<file path="src/rtl/fp16_pkg.sv">
// fp16_pkg: definitions shared by the fp16 multiplier and adder.
//   - Class bit indices of the 6-bit one-hot class tag and the matching
//     one-hot constants.
//   - Exponent bias, canonical quiet NaN, and the binary16 field layout.
//   - lzc22: leading-zero count of a 22-bit significand product.
package fp16_pkg;

  localparam int unsigned FP_NORM = 5;
  localparam int unsigned FP_SUB  = 4;
  localparam int unsigned FP_ZERO = 3;
  localparam int unsigned FP_INF  = 2;
  localparam int unsigned FP_QNAN = 1;
  localparam int unsigned FP_SNAN = 0;

  localparam logic [5:0] CLS_NORM = 6'(1) << FP_NORM;
  localparam logic [5:0] CLS_SUB  = 6'(1) << FP_SUB;
  localparam logic [5:0] CLS_ZERO = 6'(1) << FP_ZERO;
  localparam logic [5:0] CLS_INF  = 6'(1) << FP_INF;
  localparam logic [5:0] CLS_QNAN = 6'(1) << FP_QNAN;

  localparam int unsigned BIAS = 15;
  localparam logic [15:0] QNAN = 16'h7E00;

  typedef struct packed {
    logic       sign;
    logic [4:0] exp;
    logic [9:0] frac;
  } fp16_t;

  // Returns 22 for an all-zero input.
  function automatic logic [4:0] lzc22(input logic [21:0] v);
    logic [4:0] n;
    n = 5'd22;
    for (int unsigned i = 0; i < 22; i++) begin
      if (v[i]) n = 5'(21 - i);
    end
    return n;
  endfunction

endpackage

</file>
<file path="src/rtl/fp16_round_pack.sv">
// fp16_round_pack: combinational round-to-nearest-even and pack stage.
//   sign  : result sign
//   exp   : biased exponent, 0 means subnormal (hidden bit is sig[10]=0)
//   sig   : 11-bit significand, sig[10] is the hidden bit for normals
//   grs   : {guard, round, sticky} bits below sig[0]
//   res   : packed binary16 result (overflow saturates to signed infinity)
//   cls   : one-hot class of res
module fp16_round_pack (
  input  logic        sign,
  input  logic [6:0]  exp,
  input  logic [10:0] sig,
  input  logic [2:0]  grs,
  output logic [15:0] res,
  output logic [5:0]  cls
);
  import fp16_pkg::*;

  logic        inc;
  logic [11:0] sum;
  logic [7:0]  exp_r;
  logic [9:0]  frac;

  always_comb begin
    inc   = grs[2] & (grs[1] | grs[0] | sig[0]);
    sum   = {1'b0, sig} + 12'(inc);
    // A carry out of the significand bumps the exponent; a subnormal that
    // rounds up into the hidden-bit position becomes the smallest normal.
    exp_r = {1'b0, exp} + 8'(sum[11]) + 8'((exp == 7'd0) & sum[10]);
    frac  = sum[11] ? sum[10:1] : sum[9:0];

    res = '0;
    cls = '0;
    if (exp_r >= 8'd31) begin
      res = {sign, 5'h1F, 10'h000};
      cls = CLS_INF;
    end else if (exp_r == 8'd0 && frac == 10'd0) begin
      res = {sign, 15'h0000};
      cls = CLS_ZERO;
    end else if (exp_r == 8'd0) begin
      res = {sign, 5'h00, frac};
      cls = CLS_SUB;
    end else begin
      res = {sign, exp_r[4:0], frac};
      cls = CLS_NORM;
    end
  end

endmodule

</file>
<file path="src/rtl/mul.sv">
// mul: pipelined IEEE-754 binary16 multiplier feeding the fp16 adder.
//   CLK      : clock, rising edge
//   RSTn     : asynchronous active-low reset
//   DVI      : input valid, one operation per cycle, no backpressure
//   DI_TYPE  : {b_type, a_type}, 6-bit one-hot class per operand (trusted)
//   DI       : {b, a} binary16 operands
//   DVO      : output valid, DVI delayed by LATENCY cycles
//   DO_TYPE  : one-hot class of DO
//   DO       : binary16 product, held while DVO is low
// Stages: 1 unpack/specials/multiply, 2 normalize/denormalize,
// 3 round/pack, then LATENCY-3 plain delay stages.
// Build option MUL_FTZ_EN: subnormal operands read as zero and subnormal
// results flush to signed zero; the denormalizing shifter is not built.
module mul #(
  parameter int unsigned LATENCY = 4
) (
  input  logic        CLK,
  input  logic        RSTn,
  input  logic        DVI,
  input  logic [11:0] DI_TYPE,
  input  logic [31:0] DI,
  output logic        DVO,
  output logic [5:0]  DO_TYPE,
  output logic [15:0] DO
);
  import fp16_pkg::*;

  localparam int unsigned NDLY = LATENCY - 2;

  // ---------------- stage 1 ----------------
  fp16_t       a, b;
  logic [5:0]  a_t, b_t;
  logic        a_nan, b_nan, a_inf, b_inf, a_zero, b_zero;
  logic        sp_nan, sp_inf, sp_zero;
  logic [15:0] sp_res;
  logic [5:0]  sp_type;
  logic        sgn;
  logic [10:0] sig_a, sig_b;
  logic [4:0]  exp_a, exp_b;
  logic [21:0] prod_c;
  logic signed [6:0] esum_c;

  assign a   = DI[15:0];
  assign b   = DI[31:16];
  assign a_t = DI_TYPE[5:0];
  assign b_t = DI_TYPE[11:6];

  always_comb begin
    a_nan  = a_t[FP_QNAN] | a_t[FP_SNAN];
    b_nan  = b_t[FP_QNAN] | b_t[FP_SNAN];
    a_inf  = a_t[FP_INF];
    b_inf  = b_t[FP_INF];
`ifdef MUL_FTZ_EN
    a_zero = a_t[FP_ZERO] | a_t[FP_SUB];
    b_zero = b_t[FP_ZERO] | b_t[FP_SUB];
`else
    a_zero = a_t[FP_ZERO];
    b_zero = b_t[FP_ZERO];
`endif
    sgn     = a.sign ^ b.sign;
    sp_nan  = a_nan | b_nan | (a_inf & b_zero) | (b_inf & a_zero);
    sp_inf  = ~sp_nan & (a_inf | b_inf);
    sp_zero = ~sp_nan & ~sp_inf & (a_zero | b_zero);

    sp_res  = '0;
    sp_type = '0;
    if (sp_nan) begin
      sp_res  = QNAN;
      sp_type = CLS_QNAN;
    end else if (sp_inf) begin
      sp_res  = {sgn, 5'h1F, 10'h000};
      sp_type = CLS_INF;
    end else if (sp_zero) begin
      sp_res  = {sgn, 15'h0000};
      sp_type = CLS_ZERO;
    end

    sig_a  = {a_t[FP_NORM], a.frac};
    sig_b  = {b_t[FP_NORM], b.frac};
    exp_a  = a_t[FP_SUB] ? 5'd1 : a.exp;
    exp_b  = b_t[FP_SUB] ? 5'd1 : b.exp;
    prod_c = 22'(sig_a) * 22'(sig_b);
    esum_c = $signed({2'b00, exp_a}) + $signed({2'b00, exp_b}) - $signed(7'(BIAS));
  end

  logic              s1_v;
  logic              s1_special;
  logic [15:0]       s1_sres;
  logic [5:0]        s1_stype;
  logic              s1_sign;
  logic [21:0]       s1_prod;
  logic signed [6:0] s1_exp;

  always_ff @(posedge CLK or negedge RSTn) begin
    if (!RSTn) begin
      s1_v       <= 1'b0;
      s1_special <= 1'b0;
      s1_sres    <= '0;
      s1_stype   <= '0;
      s1_sign    <= 1'b0;
      s1_prod    <= '0;
      s1_exp     <= '0;
    end else begin
      s1_v <= DVI;
      if (DVI) begin
        s1_special <= sp_nan | sp_inf | sp_zero;
        s1_sres    <= sp_res;
        s1_stype   <= sp_type;
        s1_sign    <= sgn;
        s1_prod    <= prod_c;
        s1_exp     <= esum_c;
      end
    end
  end

  // ---------------- stage 2 ----------------
  logic [4:0]        lz;
  logic [21:0]       norm;
  logic signed [7:0] exp_adj;
  logic [21:0]       sig_n;
  logic [6:0]        exp_n;
  logic              stk_n;
`ifndef MUL_FTZ_EN
  logic [7:0]        sh;
  logic [4:0]        sh_sat;
  logic [21:0]       sh_sig;
  logic [23:0]       lost;
`endif

  always_comb begin
    lz      = lzc22(s1_prod);
    norm    = s1_prod << lz;
    // Normalized product has its MSB at bit 21, one binade above the
    // product of two hidden bits, hence the +1.
    exp_adj = $signed({s1_exp[6], s1_exp}) + 8'sd1 - $signed({3'b000, lz});
    sig_n   = norm;
    exp_n   = exp_adj[6:0];
    stk_n   = 1'b0;
`ifdef MUL_FTZ_EN
    if (exp_adj < 8'sd1) begin
      sig_n = '0;
      exp_n = '0;
    end
`else
    sh     = 8'sd1 - exp_adj;
    sh_sat = (sh > 8'd24) ? 5'd24 : sh[4:0];
    {sh_sig, lost} = {norm, 24'h000000} >> sh_sat;
    if (exp_adj < 8'sd1) begin
      sig_n = sh_sig;
      exp_n = '0;
      stk_n = |lost;
    end
`endif
    if (s1_prod == '0) begin
      sig_n = '0;
      exp_n = '0;
      stk_n = 1'b0;
    end
  end

  logic        s2_v;
  logic        s2_special;
  logic [15:0] s2_sres;
  logic [5:0]  s2_stype;
  logic        s2_sign;
  logic [6:0]  s2_exp;
  logic [21:0] s2_sig;
  logic        s2_sticky;

  always_ff @(posedge CLK or negedge RSTn) begin
    if (!RSTn) begin
      s2_v       <= 1'b0;
      s2_special <= 1'b0;
      s2_sres    <= '0;
      s2_stype   <= '0;
      s2_sign    <= 1'b0;
      s2_exp     <= '0;
      s2_sig     <= '0;
      s2_sticky  <= 1'b0;
    end else begin
      s2_v <= s1_v;
      if (s1_v) begin
        s2_special <= s1_special;
        s2_sres    <= s1_sres;
        s2_stype   <= s1_stype;
        s2_sign    <= s1_sign;
        s2_exp     <= exp_n;
        s2_sig     <= sig_n;
        s2_sticky  <= stk_n;
      end
    end
  end

  // ---------------- stage 3 ----------------
  logic [15:0] rp_res, res3;
  logic [5:0]  rp_cls, cls3;

  fp16_round_pack u_round_pack (
    .sign (s2_sign),
    .exp  (s2_exp),
    .sig  (s2_sig[21:11]),
    .grs  ({s2_sig[10], s2_sig[9], (|s2_sig[8:0]) | s2_sticky}),
    .res  (rp_res),
    .cls  (rp_cls)
  );

  always_comb begin
    res3 = s2_special ? s2_sres  : rp_res;
    cls3 = s2_special ? s2_stype : rp_cls;
  end

  // Entry 0 is the stage-3 register; the rest are alignment delays.
  logic        dv [NDLY];
  logic [5:0]  dt [NDLY];
  logic [15:0] dd [NDLY];

  always_ff @(posedge CLK or negedge RSTn) begin
    if (!RSTn) begin
      for (int unsigned i = 0; i < NDLY; i++) begin
        dv[i] <= 1'b0;
        dt[i] <= '0;
        dd[i] <= '0;
      end
    end else begin
      dv[0] <= s2_v;
      if (s2_v) begin
        dt[0] <= cls3;
        dd[0] <= res3;
      end
      for (int unsigned i = 1; i < NDLY; i++) begin
        dv[i] <= dv[i-1];
        if (dv[i-1]) begin
          dt[i] <= dt[i-1];
          dd[i] <= dd[i-1];
        end
      end
    end
  end

  assign DVO     = dv[NDLY-1];
  assign DO_TYPE = dt[NDLY-1];
  assign DO      = dd[NDLY-1];

endmodule

</file>
<file path="config.mk">
export PLATFORM = ihp-sg13g2
export DESIGN_NAME = mul
export DESIGN_NICKNAME = d
export VERILOG_FILES = /design/src/rtl/fp16_pkg.sv /design/src/rtl/fp16_round_pack.sv /design/src/rtl/mul.sv
export SDC_FILE = /design/constraint.sdc
export NUM_CORES = 1
export LEC_CHECK = 0
export BUFFER_PORTS_ARGS = -buffer_cell sg13g2_buf_4
export CORE_AREA = 20 20 242 245
export CTS_BUF_LIST = sg13g2_buf_2 sg13g2_buf_4 sg13g2_buf_8
export CTS_CLUSTER_DIAMETER = 120
export CTS_CLUSTER_SIZE = 7
export DETAILED_ROUTE_END_ITERATION = 8
export DIE_AREA = 0 0 262 265
export PLACE_DENSITY_LB_ADDON = 0.3
export SKIP_CTS_REPAIR_TIMING = 1
export SLEW_MARGIN = 5
export SYNTH_ARGS = -nofsm -noshare
export SYNTH_HDL_FRONTEND = slang
export SYNTH_HIERARCHICAL = 1
export SYNTH_SLANG_ARGS = --single-unit
export TNS_END_PERCENT = 10
</file>
<file path="constraint.sdc">
create_clock -name CLK -period 3.5 [get_ports CLK]
set_input_delay 0 -clock CLK [delete_from_list [all_inputs] [get_ports CLK]]
set_output_delay 0 -clock CLK [all_outputs]
set_load 0.02 [all_outputs]
</file>
==> flow_summary_export.csv, run 1 <==
group,metric,value,unit
pwr,vdd_drop_max,9920,uV
layout,stdcell_area,0.0302,mm2
layout,drive_gt1_frac,0.0723,
worst_setup_path,worstSetupStartpointType,"flip-flop",
worst_setup_path,crit_required,3.68,ns
outcome,outcome,"complete, but fails checks",
worst_setup_path,path_class,"flip-flop to flip-flop",
yosys,synth_top_area_cell,"dfrbpq_1",
global_route,grt_pass1_wl,93500,um
yosys,yosys_warnings,4,
clock_tree,clock_path_buffers,3,
worst_setup_path,arrival,3.53,ns
place,dpl.hpwl,47500,um
floorplanning,io_pins,70,
routing,vias_per_cell,6.84,
clock_tree,clock_sinks,121,
clock_tree,clkTransAtPathRegs,0.03,ns
place,port_buffers,69,
worst_setup_path,worstPathBufferInverterCount,2,
sta,hold_violations,1,
routing,vias,16500,
yosys,syn_area_per_cell,12.3,um2
routing,drt_iter0_drc,1194,
floorplanning,start_util,0.589,
floorplanning,die_w,262,um
worst_hold_path,min_path_type,"input pin to flip-flop",
pwr,p_leak,1.32,uW
worst_setup_path,reg2reg_depth,19,
sta,fmax,299,MHz
clock_tree,cts_tree,"built",
clock_tree,numCtsBuffers,49,
layout,nets,2447,
sta,slew_viol_final,0,
routing,wire_per_inst,24.3,um
worst_setup_path,path_cells,"buf_1 > or4_1 > o21ai_1 > a21o_2 > xnor2_1 > mux2_2 > nand3_1 > a221oi_1 > xor2_1 > buf_2 > mux2_2 > nand2b_2 > a221oi_1 > mux2_2 > nand4_1 > nor4_2 > nand4_1 > a221oi_1 > o21ai_1",
clock_tree,clk_latency,0.30,ns
global_route,antenna_found_initial,0,
yosys,synthCells,2322,
yosys,ys_ff_latch,121,
layout,num-fill-cells,2624,
floorplanning,placeableCoreArea,0.0486,mm2
global_route,grt_max_degree,17,
layout,seqCellArea,0.00593,mm2
layout,stdcell_count,2405,
layout,area_growth,5.34,%
global_route,overflow,0,
floorplanning,die_h,265,um
yosys,synth_cell_types,41,
yosys,yosysTopAreaCellShare,0.207,
pwr,p_per_area,384,mW/mm2
routing,dr.pass1.iters,5,
yosys,synth_flop_cell,"dfrbpq_1",
sta,hold_ws,-0.0200,ns
worst_setup_path,end_kind,"flip-flop",
worst_setup_path,crit_family,"compound AO/OA/AOI/OAI gates",
sta,relSlewSlack,0.790,
layout,num_antenna_cells,0,
place,dpl_cell_area,0.0285,mm2
worst_setup_path,crit_cells,19,
clock_tree,htreeDepth,5,
worst_setup_path,max_stage_delay,0.27,ns
sta,setup_viol,0,
sta,tightest_slew,0.526,ns
sta,layout_min_cycle_time,3.35,ns
yosys,synth_commonest_cells,"nand2_1 (273), a21oi_1 (202), nor2_1 (192), buf_1 (190), o21ai_1 (178)",
place,pre_cts_ws,0.0583,ns
layout,postLayoutCoreUtil,0.620,
yosys,synth_area_leaders,"dfrbpq_1 (21%), xnor2_1 (8.5%), nand2_1 (6.9%)",
sta,drv_fanout,1,
worst_setup_path,critPathMaxFanout,8,
place,globalplace.congestion,0.554,
yosys,synthMostInstantiatedCell,"nand2_1",
sta,fin_ws,0.150,ns
routing,ant_nets,0,
floorplanning,taps,0,
sta,fin_skew,0.00963,ns
global_route,grtUsageTotal,0.108,
worst_hold_path,hold_depth,4,
outcome,violations,"hold timing, fanout limit",
clock_tree,cts_root_buf,"buf_8",
place,post-place-cells,2306,
worst_setup_path,r2r_slack,0.15,ns
floorplanning,fp-row-count,58,
yosys,netlist_area,0.0286,mm2
global_route,grt_pass1_vias,15300,
sta,min_period_over_period,0.957,
yosys,ys_seq_area_frac,0.207,
floorplanning,dieArea,0.0694,mm2
routing,drc,0,
flow_run,drv_cap,0,
layout,multi_input_area,0.0197,mm2
routing,drt-total-wl,58400,um
worst_setup_path,cp_slowest_cell,"a221oi_1",
## area by class of cell
type / count / share of cell area
Multi-Input combinational cell: 1837 / 0.652
Sequential cell: 121 / 0.197
Timing Repair Buffer: 325 / 0.0996
Clock buffer: 49 / 0.0383
Inverter: 64 / 0.0116
Clock inverter: 7 / 0.00126
Tie cell: 2 / 0.000481
## cells by family (layout without fill, tap and decap cells)
logic type | Yosys count | count (layout) | share of synthesized area
simple gates | 913 | 913 | 0.277
compound gates | 566 | 566 | 0.203
buf+inv | 363 | 445 | 0.108
xor+xnor | 237 | 237 | 0.120
mux | 121 | 121 | 0.0846
flops | 121 | 121 | 0.207
other cells | 1 | 2 | 0.000254
## final timing paths
kind | endpoint | start
worst max-delay path | s2_sticky | s1_prod[8]
worst min-delay path | s1_stype[2] | DI_TYPE[6]
worst max register to register | s2_sticky | s1_prod[8]
worst min register to register | s1_stype[2] | s1_stype[2]
max in group asynchronous | DVO | RSTn
min in group asynchronous | s2_sig[5] | RSTn
## where the power goes
part	internal, uW	switching (uW)	total, uW
sequential	2410	281	2690
clock	1030	467	1500
combinational	3090	4310	7400
## sequential cells by signal, summed over array words and instances (netlist names), 2 cells and up
signal / count
s1_prod: 22
s2_sig: 22
DO: 16
dd: 16
s1_exp: 7
s2_exp: 7
DO_TYPE: 6
dt: 6
s1_stype: 3
s2_stype: 3
s1_sres: 2
s2_sres: 2
## worst register-to-register path, stage by stage, from the launching register on
cell	delay (ns)
dfrbpq_1	0.23
buf_1	0.11
or4_1	0.18
o21ai_1	0.17
a21o_2	0.19
xnor2_1	0.09
mux2_2	0.18
nand3_1	0.08
a221oi_1	0.21
xor2_1	0.23
buf_2	0.15
mux2_2	0.16
nand2b_2	0.14
a221oi_1	0.27
mux2_2	0.17
nand4_1	0.15
nor4_2	0.12
nand4_1	0.14
a221oi_1	0.19
o21ai_1	0.08
## layer usage
layer,GRT usage,vias to the layer above,wire [um]
Metal4,0.00763,8,4890
Metal1,-,8213,-
Metal5,0,-,83
Metal3,0.151,790,23000
Metal2,0.292,7444,30500
## cells in the final DEF (no fill, tap or decap), drive strengths merged
| cell type | n |
|---|---|
| a22oi | 68 |
| nand3 | 49 |
| a221oi | 64 |
| a21oi | 202 |
| or2 | 39 |
| nor2 | 194 |
| nor4 | 35 |
| and2 | 63 |
| nand4 | 50 |
| inv | 71 |
| or3 | 14 |
| a21o | 54 |
| dlygate4sd3 | 9 |
| nor3 | 53 |
| dfrbpq | 121 |
| buf | 365 |
| and3 | 13 |
| o21ai | 178 |
| or4 | 6 |
| nand3b | 9 |
| mux4 | 11 |
| mux2 | 110 |
| xnor2 | 168 |
| and4 | 16 |
| nand2b | 52 |
| nand2 | 276 |
| tielo | 2 |
| nor2b | 44 |
| xor2 | 69 |
## per-stage QoR
step / total power (uW) / TNS [ns]
after floorplan: 8450 / 0
after global placement: 9640 / 0
after CTS: 11300 / 0
after detailed placement: 9760 / 0
after global routing: 12400 / -0.0643
final: 11600 / 0
Power figures use the tool's default switching activity.
==> inputs of run 2 (changes only) <==
--- a/config.mk
+++ b/config.mk
@@ -5,13 +5,14 @@
 export SDC_FILE = /design/constraint.sdc
 export NUM_CORES = 1
 export LEC_CHECK = 0
+export ABC_AREA = 1
 export BUFFER_PORTS_ARGS = -buffer_cell sg13g2_buf_4
-export CORE_AREA = 20 20 242 245
+export CORE_AREA = 20 20 223 226
 export CTS_BUF_LIST = sg13g2_buf_2 sg13g2_buf_4 sg13g2_buf_8
 export CTS_CLUSTER_DIAMETER = 120
 export CTS_CLUSTER_SIZE = 7
 export DETAILED_ROUTE_END_ITERATION = 8
-export DIE_AREA = 0 0 262 265
+export DIE_AREA = 0 0 243 246
 export PLACE_DENSITY_LB_ADDON = 0.3
 export SKIP_CTS_REPAIR_TIMING = 1
 export SLEW_MARGIN = 5
==> run 2 against run 1 <==
The run still ends with hold timing, fanout limit unresolved. Synthesized cell count down 11%. Critical path depth up 26. Non-clock buffer count down 91. Critical path type unchanged. Synthesized area down 17%. Maximum frequency up 1.1%.
==> flow_summary_export.csv, run 2 <==
group,metric,value,unit
worst_setup_path,worstReg2RegStart,"s1_prod[1]",
pwr,finalPower,9840,uW
worst_setup_path,cp_slowest_cell,"dfrbpq_2",
worst_hold_path,min_from,"DI[31]",
yosys,synth_simple_gate_area_frac,0.356,
floorplanning,io_pins,70,
yosys,syn_area_per_cell,11.5,um2
yosys,synth_area_leaders,"dfrbpq_1 (25%), nand2_1 (13%), xor2_1 (7.3%)",
layout,top_regs,"s1_prod x22, s2_sig x22",
place,globalplace.congestion,0.516,
global_route,grt_pass1_wl,74300,um
yosys,ys_seq_area_frac,0.248,
worst_setup_path,max_stage_delay,0.19,ns
worst_setup_path,timing.critical_path.mode_cell,"nand2_2",
floorplanning,die_h,246,um
yosys,synth_cell_types,38,
routing,wire_per_inst,20.4,um
routing,drc,0,
sta,tightest_slew,0.302,ns
sta,hold_violations,1,
yosys,synth_commonest_cells,"nand2_1 (443), inv_1 (225), nor2_1 (191), nand3_1 (138), a21oi_1 (133)",
worst_setup_path,r2r_end,"s2_sticky",
routing,drt_iter0_drc,662,
yosys,muxShareOfSynthArea,0.0122,
sta,fin_setup_tns,0,ns
worst_setup_path,path_class,"flip-flop to flip-flop",
sta,drv_fanout,1,
layout,multi_input_area,0.0152,mm2
yosys,synth_comb_area_leader,"simple AND/OR/NAND/NOR gates",
clock_tree,clock_sinks,121,
layout,seqCellArea,0.00593,mm2
global_route,grtUsageTotal,0.0991,
worst_setup_path,critPathMaxFanout,7,
layout,layout_common_cells,"nand2_1 (437), inv_1 (232), nor2_1 (191)",
clock_tree,clk_latency,0.30,ns
sta,slew_viol_final,0,
outcome,outcome,"complete, but fails checks",
routing,wl_metal2,25000,um
yosys,synth_top_area_cell,"dfrbpq_1",
floorplanning,placeableCoreArea,0.0406,mm2
sta,setup_viol,0,
sta,min_period_over_period,0.946,
clock_tree,numCtsBuffers,49,
worst_setup_path,end_kind,"flip-flop",
routing,vias_per_cell,5.90,
global_route,antenna_found_initial,0,
worst_hold_path,whs_endpoint,"s1_sign",
yosys,ys_ff_latch,121,
worst_setup_path,worstSetupStartpointType,"flip-flop",
routing,metal4_length,2530,um
sta,fmax,302,MHz
yosys,yosys_warnings,4,
layout,num_antenna_cells,0,
clock_tree,htreeDepth,5,
floorplanning,fp-row-count,53,
yosys,synth_flop_cell,"dfrbpq_1",
sta,layout_min_cycle_time,3.31,ns
global_route,grt_pass1_vias,12600,
layout,num-fill-cells,2241,
clock_tree,cts_root_buf,"buf_8",
yosys,synthMostInstantiatedCell,"nand2_1",
yosys,netlist_area,0.0239,mm2
worst_setup_path,arrival,3.49,ns
worst_setup_path,crit_family,"simple AND/OR/NAND/NOR gates",
floorplanning,start_util,0.589,
worst_setup_path,worstPathBufferInverterCount,6,
routing,dr.pass1.iters,4,
routing,ant_nets,0,
clock_tree,clock_path_buffers,3,
layout,nets,2283,
layout,area_growth,9.02,%
sta,hold_ws,-0.0127,ns
global_route,grt_max_degree,17,
floorplanning,taps,0,
pwr,p_leak,1.04,uW
routing,vias,13200,
yosys,synthCells,2074,
yosys,yosysTopAreaCellShare,0.248,
yosys,synth_compound_area_frac,0.124,
outcome,violations,"hold timing, fanout limit",
pwr,vdd_drop_max,32800,uV
clock_tree,cts_tree,"built",
worst_hold_path,hold_depth,4,
sta,relSlewSlack,0.880,
worst_setup_path,crit_required,3.67,ns
place,port_buffers,69,
worst_setup_path,reg2reg_depth,45,
worst_setup_path,r2r_slack,0.19,ns
layout,drive_gt1_frac,0.120,
routing,dr_wl_metal3,18100,um
floorplanning,dieArea,0.0598,mm2
place,dpl.hpwl,36900,um
clock_tree,clkTransAtPathRegs,0.03,ns
global_route,overflow,0,
flow_run,drv_cap,0,
floorplanning,die_w,243,um
yosys,synthXorXnorAreaFrac,0.141,
routing,drt-total-wl,45600,um
pwr,p_per_area,378,mW/mm2
layout,mostFrequentLayoutCell,"nand2_1",
worst_hold_path,min_path_type,"input pin to flip-flop",
sta,fin_skew,0.00829,ns
run 2: changes by cell type in the layout (fill, tap and decap cells not counted), moves of 69 or more:
cell	change
nand3_1	+89
a21oi_1	-69
mux2_1	-90
buf_1	-86
nand2_1	+165
inv_1	+162
run 2: metrics by stage:
step,hold WS (ns),cells,instance area (um2),setup slack [ns],utilization
2_1_floorplan,0.0322,2075,23900,0.585,-
3_3_place_gp,0.166,2157,24500,0.149,0.603
3_5_place_dp,0.188,2157,24500,0.0371,0.603
4_1_cts,-0.131,2213,25700,0.00472,0.632
5_1_grt,0.00955,2241,26000,-0.131,0.642
6_report,-0.0127,2241,26000,0.187,0.642
run 2: where the power goes:
| part | total [uW] | internal (uW) | switching, uW |
|---|---|---|---|
| sequential | 2440 | 2270 | 174 |
| clock | 1540 | 1030 | 509 |
| combinational | 5860 | 2250 | 3600 |
| total | 9840 | 5550 | 4290 |
run 2: kinds of logic after synthesis:
family | Yosys count
AND/OR/NAND/NOR | 1028
buffers and inverters | 366
AO/OA/AOI/OAI | 310
XOR/XNOR | 232
flip-flops | 121
multiplexers | 16
other | 1
run 2: worst max-delay path by stage:
stage	start	endpoint	slack (ns)	cells after the start
after CTS	s1_prod[2]	s2_sticky	0.005	41
after global placement	s1_prod[1]	s2_sticky	0.15	42
after floorplan	s1_prod[2]	s2_sticky	0.59	45
after detailed placement	s1_prod[2]	s2_sticky	0.04	41
final	s1_prod[1]	s2_sticky	0.19	45
after global routing	s1_prod[1]	s2_sticky	-0.13	43
run 2: area by class of cell:
type                       count  share of cell area
inverter                     242              0.0529
tie                            2            0.000557
clock inverter                 7             0.00146
timing repair buffer         234              0.0906
clock buffer                  49              0.0444
multi-input combinational   1586               0.582
sequential                   121               0.228
run 2: tightest hold or removal path, cell delays in order:
cell,delay (ns)
buf_4,0.06
xor2_1,0.07
nand2_1,0.06
o21ai_1,0.05
run 2: metal layers:
metal,vias up,part of all wire,global-route usage
Metal1,6969,-,-
Metal5,-,0.00046,0
Metal3,433,0.40,0.143
Metal4,2,0.055,0.00522
Metal2,5828,0.55,0.259
